**src/rtl/multicycle_main_control.sv**
```systemverilog
// Main control FSM for the multi-cycle RISC-V core: sequences fetch/decode/execute/memory/writeback.
// Optional build macro ILLEGAL_TRAP_EN: unknown opcodes trap (sticky illegal_instr_o) instead of NOP.
module multicycle_main_control #(
  parameter int unsigned WAIT_LIMIT = 0,
  parameter int unsigned STATE_W    = 4
) (
  input  logic               clk_i,
  input  logic               reset_i,
  input  logic [6:0]         opcode_i,
  input  logic               mem_ready_i,
  input  logic               zero_i,
  output logic               pc_write_o,
  output logic               pc_write_cond_o,
  output logic               pc_src_o,
  output logic               i_or_d_o,
  output logic               mem_read_o,
  output logic               mem_write_o,
  output logic               ir_write_o,
  output logic               reg_write_o,
  output logic [1:0]         mem_to_reg_o,
  output logic [1:0]         alu_src_a_o,
  output logic [1:0]         alu_src_b_o,
  output logic [1:0]         alu_op_o,
  output logic               mem_timeout_o,
  output logic               illegal_instr_o,
  output logic [STATE_W-1:0] state_o
);

  typedef enum logic [3:0] {
    StFetch   = 4'd0,
    StDecode  = 4'd1,
    StMemAddr = 4'd2,
    StMemRd   = 4'd3,
    StMemWb   = 4'd4,
    StMemWr   = 4'd5,
    StExecR   = 4'd6,
    StExecI   = 4'd7,
    StAluWb   = 4'd8,
    StBranch  = 4'd9,
    StJal     = 4'd10,
    StTrap    = 4'd11
  } state_e;

  localparam logic [6:0] OpLoad   = 7'b0000011;
  localparam logic [6:0] OpStore  = 7'b0100011;
  localparam logic [6:0] OpRType  = 7'b0110011;
  localparam logic [6:0] OpIType  = 7'b0010011;
  localparam logic [6:0] OpBranch = 7'b1100011;
  localparam logic [6:0] OpJal    = 7'b1101111;

  state_e state_q, state_d;
  logic   timeout;
  logic   illegal_q;

  // The zero flag is consumed by the datapath PC enable, not by this FSM.
  logic unused_zero;
  assign unused_zero = zero_i;

  always_comb begin
    state_d = state_q;
    case (state_q)
      StFetch: begin
        if (mem_ready_i)  state_d = StDecode;
        else if (timeout) state_d = StFetch;
      end
      StDecode: begin
        case (opcode_i)
          OpLoad, OpStore: state_d = StMemAddr;
          OpRType:         state_d = StExecR;
          OpIType:         state_d = StExecI;
          OpBranch:        state_d = StBranch;
          OpJal:           state_d = StJal;
`ifdef ILLEGAL_TRAP_EN
          default:         state_d = StTrap;
`else
          default:         state_d = StFetch;
`endif
        endcase
      end
      StMemAddr: state_d = (opcode_i == OpStore) ? StMemWr : StMemRd;
      StMemRd: begin
        if (mem_ready_i)  state_d = StMemWb;
        else if (timeout) state_d = StFetch;
      end
      StMemWr: begin
        if (mem_ready_i || timeout) state_d = StFetch;
      end
      StExecR, StExecI: state_d = StAluWb;
      StMemWb, StAluWb, StBranch, StJal: state_d = StFetch;
`ifdef ILLEGAL_TRAP_EN
      StTrap: state_d = StTrap;
`endif
      default: state_d = StFetch;
    endcase
  end

  always_ff @(posedge clk_i) begin
    if (reset_i) begin
      state_q   <= StFetch;
      illegal_q <= 1'b0;
    end else begin
      state_q   <= state_d;
`ifdef ILLEGAL_TRAP_EN
      illegal_q <= illegal_q | (state_d == StTrap);
`else
      illegal_q <= 1'b0;
`endif
    end
  end

  // Wait counter only exists when a finite limit is configured.
  if (WAIT_LIMIT > 0) begin : g_wait
    localparam int unsigned CntW = $clog2(WAIT_LIMIT + 1);
    logic [CntW-1:0] cnt_q, cnt_d;
    logic            waiting;

    assign waiting = (state_q inside {StFetch, StMemRd, StMemWr}) && !mem_ready_i;
    assign timeout = waiting && (cnt_q == CntW'(WAIT_LIMIT - 1));

    always_comb begin
      cnt_d = cnt_q;
      if (timeout || (state_d != state_q)) cnt_d = '0;
      else if (waiting)                    cnt_d = cnt_q + CntW'(1);
    end

    always_ff @(posedge clk_i) begin
      if (reset_i) cnt_q <= '0;
      else         cnt_q <= cnt_d;
    end
  end else begin : g_no_wait
    assign timeout = 1'b0;
  end

  always_comb begin
    pc_write_o      = 1'b0;
    pc_write_cond_o = 1'b0;
    pc_src_o        = 1'b0;
    i_or_d_o        = 1'b0;
    mem_read_o      = 1'b0;
    mem_write_o     = 1'b0;
    ir_write_o      = 1'b0;
    reg_write_o     = 1'b0;
    mem_to_reg_o    = 2'b00;
    alu_src_a_o     = 2'b00;
    alu_src_b_o     = 2'b00;
    alu_op_o        = 2'b00;
    mem_timeout_o   = 1'b0;
    illegal_instr_o = 1'b0;
    if (!reset_i) begin
      mem_timeout_o   = timeout;
      illegal_instr_o = illegal_q;
      case (state_q)
        StFetch: begin
          mem_read_o  = 1'b1;
          alu_src_b_o = 2'b01;
          ir_write_o  = mem_ready_i;
          pc_write_o  = mem_ready_i;
        end
        StDecode: alu_src_b_o = 2'b10;
        StMemAddr: begin
          alu_src_a_o = 2'b01;
          alu_src_b_o = 2'b10;
        end
        StMemRd: begin
          mem_read_o = 1'b1;
          i_or_d_o   = 1'b1;
        end
        StMemWb: begin
          reg_write_o  = 1'b1;
          mem_to_reg_o = 2'b01;
        end
        StMemWr: begin
          mem_write_o = 1'b1;
          i_or_d_o    = 1'b1;
        end
        StExecR: begin
          alu_src_a_o = 2'b01;
          alu_op_o    = 2'b10;
        end
        StExecI: begin
          alu_src_a_o = 2'b01;
          alu_src_b_o = 2'b10;
          alu_op_o    = 2'b10;
        end
        StAluWb: reg_write_o = 1'b1;
        StBranch: begin
          alu_src_a_o     = 2'b01;
          alu_op_o        = 2'b01;
          pc_write_cond_o = 1'b1;
          pc_src_o        = 1'b1;
        end
        StJal: begin
          // PC already advanced in fetch, so the link value written here is PC+4.
          pc_write_o   = 1'b1;
          pc_src_o     = 1'b1;
          reg_write_o  = 1'b1;
          mem_to_reg_o = 2'b10;
        end
        default: ;
      endcase
    end
  end

  assign state_o = STATE_W'(state_q);

endmodule

```
**config.mk**
```make
export PLATFORM = ihp-sg13g2
export DESIGN_NAME = multicycle_main_control
export DESIGN_NICKNAME = d
export VERILOG_FILES = /design/src/rtl/multicycle_main_control.sv
export SDC_FILE = /design/constraint.sdc
export NUM_CORES = 1
export LEC_CHECK = 0
export BUFFER_PORTS_ARGS = -buffer_cell sg13g2_buf_4
export CORE_AREA = 25 25 88 91
export CTS_BUF_LIST = sg13g2_buf_16
export DETAILED_ROUTE_END_ITERATION = 12
export DIE_AREA = 0 0 113 116
export PLACE_DENSITY = 0.55
export SLEW_MARGIN = 20
export SYNTH_ARGS = -nofsm -noshare
export SYNTH_HDL_FRONTEND = slang
export SYNTH_SLANG_ARGS = --single-unit
```
**constraint.sdc**
```tcl
create_clock -name clk_i -period 1.24 [get_ports clk_i]
set_input_delay 0.186 -clock clk_i [delete_from_list [all_inputs] [get_ports clk_i]]
set_output_delay 0.186 -clock clk_i [all_outputs]
set_load 0.01 [all_outputs]
```
==> qor.csv <==
stage,metric,value,unit
outcome,status,"complete, no violations",
power_and_ir_drop,"IR drop worst, VDD",0.456,mV
sta,shortest period the worst path allows,1.14,ns
min_path,HP Class,in -> reg,
global_route,via count of the first global-routing pass,714,
synth,number of synthesized register bits,4,
synth,sequential fraction of the synthesis area,19.2,%
sta,number of failing hold endpoints at the final stage,0,
clock_network,TritonCTS clock tree,done,
cells_and_area,Fill cells,272,
sta,# setup viols final,0,
floorplan,core outline area,4010,um2
synth,area of the mapped netlist,1020,um2
clock_network,number of levels in the clock H-tree,1,
floorplan,floorplan die area,13100,um2
placement,Detailed Place HPWL,2.52,mm
sta,highest attainable clock frequency,0.875,GHz
sta,RSZ-0062 raised after global routing,false,
global_route,pin count of the biggest net entering global routing,9,
routing,detailed-route via count,644,
placement,IO buf count,28,
critical_path,launching element type of the critical path,register,
routing,Iter 0 DRT Violations,39,
critical_path,classification of the worst setup path,reg -> out,
floorplan,die span in y,116,um
power_and_ir_drop,power density cells,457,nW/um2
floorplan,tapcells inserted,0,
floorplan,die width,113,um
power_and_ir_drop,leakage power of the design,162,nW
routing,total routed wirelength,2.95,mm
floorplan,starting density of the core,25.5,%
sta,worst max-slew margin expressed relative to the limit,92.7,%
synth,top flip-flop cell by instance count after synthesis,dfrbpq_1,
cells_and_area,max FFs per register,4,
clock_network,post-CTS repair timing setup buffer count,0,
cells_and_area,fraction of final layout cells with drive strength greater than 1,32.8,%
global_route,antenna violations before repair,0,
synth,most area-hungry cell type in the Yosys netlist,dfrbpq_1,
synth,number of warnings printed during yosys synthesis,1,
clock_network,Worst-path clk slew,0.02,ns
global_route,wire length of the first global-routing pass,4.72,mm
routing,remaining routing DRC violations,0,
critical_path,critical path capture point type,output pin,
floorplan,number of primary I/O pins,33,
cells_and_area,Synth-to-Final Area Change,53.7,%
critical_path,crit path DAT,0.96,ns
sta,post-route fraction of the period consumed by the critical path,92.1,%
cells_and_area,design area,1570,um2
synth,post-synth cell types,31,
global_route,residual overflow from global routing,0,
placement,area after detailed placement,1430,um2
clock_network,master cell of the clock root buffer,buf_16,
sta,summed negative setup slack over all endpoints,0,ns
cells_and_area,"leading cell type in the layout, fill and taps excluded",buf_4,
clock_network,number of hold buffers added after cts,0,
sta,pins over their fanout limit,0,
cells_and_area,"commonest cells after routing, fill and taps aside","buf_4 (28), nand2b_1 (8), buf_1 (8)",
clock_network,post-cts resize count,0,
critical_path,"Max stage delay cell, worst path",dfrbpq_1,
power_and_ir_drop,post-layout total power,0.718,mW
critical_path,Worst EP required,1.05,ns
routing,antenna violation net count after detailed routing,0,
synth,syn avg cell area,12.2,um2
clock_network,clock sinks,4,
synth,largest cells by area after synthesis,"dfrbpq_1 (19%), nand2b_1 (7.1%), nand3b_1 (6.2%)",
routing,average via count per standard cell,5.41,
cells_and_area,number of antenna repair diodes,0,
sta,max-slew violations,0,
clock_network,worst skew pair latency,0.12,ns
synth,Cells after Synth,84,
floorplan,total number of placement rows,17,
cells_and_area,Post-layout nets,132,
clock_network,clock buffer count from CTS,3,
critical_path,slowest cell delay on critical path,0.25,ns
critical_path,crit-path max FO,8,
placement,final weighted congestion in routability-driven placement,0.549,
sta,actual slew at the worst max-slew pin,0.183,ns
clock_network,deepest clock path buffer count,2,
synth,top cell type's share of synthesized area,19.2,%
placement,worst setup slack before clock tree synthesis,0.186,ns
routing,First-pass DRT Iterations,3,
sta,final setup margin,0.0976,ns
global_route,GRT Overall Usage,3.29,%
critical_path,cells along the critical path,buf_1 > nor3_2 > and2_1 > or2_1 > buf_4,
sta,Post-Route Skew,0.000581,ns
routing,per-cell routed wire length,24.8,um
job,number of max-cap violations,0,
[layer usage]
layer / wire length, um / track usage, % / part of all wire [%] / vias to the layer above
Metal1: - / - / - / 352
Metal4: 0 / 0 / 0 / 0
Metal3: 1510 / 5.80 / 51 / 0
Metal5: 0 / 0 / 0 / -
Metal2: 1440 / 7.49 / 49 / 292
[cells in the mapped netlist (2+ instances only)]
cell type	n
a21oi_1	5
a22oi_1	2
and2_1	4
and3_1	3
buf_1	5
buf_2	2
dfrbpq_1	4
inv_1	2
mux2_1	3
nand2_1	4
nand2b_1	8
nand3_1	2
nand3b_1	5
nand4_1	2
nor2_1	6
nor2b_1	2
nor3_1	4
nor3_2	3
o21ai_1	5
or2_1	2
[through the flow]
step | std cells | hold slack, ns | utilization, %
after CTS | 119 | 0.227 | 39.1
final | 119 | 0.227 | 39.2
after detailed placement | 116 | 0.350 | 35.7
after floorplan | 89 | 0.239 | -
after global placement | 116 | 0.350 | 35.7
after global routing | 119 | 0.236 | 39.2
[worst max-delay path, delay by kind of cell (launching register included)]
kind | cells | cell delay, ns
buf+inv | 2 | 0.25
simple gates | 3 | 0.34
flops | 1 | 0.25
[layout make-up]
class	instances	area [um2]	share of cell area, %
Clock buffer	3	136	8.65
Inverter	2	10.9	0.692
Multi-Input combinational cell	67	713	45.3
Sequential cell	4	198	12.6
Tie cell	7	50.8	3.23
Timing Repair Buffer	36	464	29.5
[power breakdown]
part | switching (mW) | internal [mW] | total, mW
clock network | 0.0706 | 0.351 | 0.421
logic | 0.0552 | 0.0553 | 0.111
registers | 0.00607 | 0.180 | 0.186
total | 0.132 | 0.586 | 0.718
[path summary, 6_finish.rpt]
| path | depth (start not counted) | slack [ns] | from | end |
|---|---|---|---|---|
| setup reg to reg | 6 | 0.20 | state_o[1]$_SDFFE_PP0P_ | state_o[2]$_SDFFE_PP0P_ |
| setup / recovery | 5 | 0.1 | state_o[0]$_SDFFE_PP0P_ | pc_write_o |
| hold / removal | 2 | 0.23 | reset_i | state_o[0]$_SDFFE_PP0P_ |
| hold reg to reg | 2 | 0.36 | state_o[2]$_SDFFE_PP0P_ | state_o[2]$_SDFFE_PP0P_ |
[logic make-up (layout without fill, tap and decap cells)]
family | after synthesis | count (layout) | synth area share [%]
other | 2 | 7 | 1.42
AOI/OAI and AO/OA | 13 | 13 | 12.2
buffers and inverters | 11 | 41 | 10.1
muxes | 3 | 3 | 5.32
and+or+nand+nor | 50 | 50 | 50.4
xor gates and xnor gates | 1 | 1 | 1.42
DFF | 4 | 4 | 19.2
(Power assumes the default switching activity.)
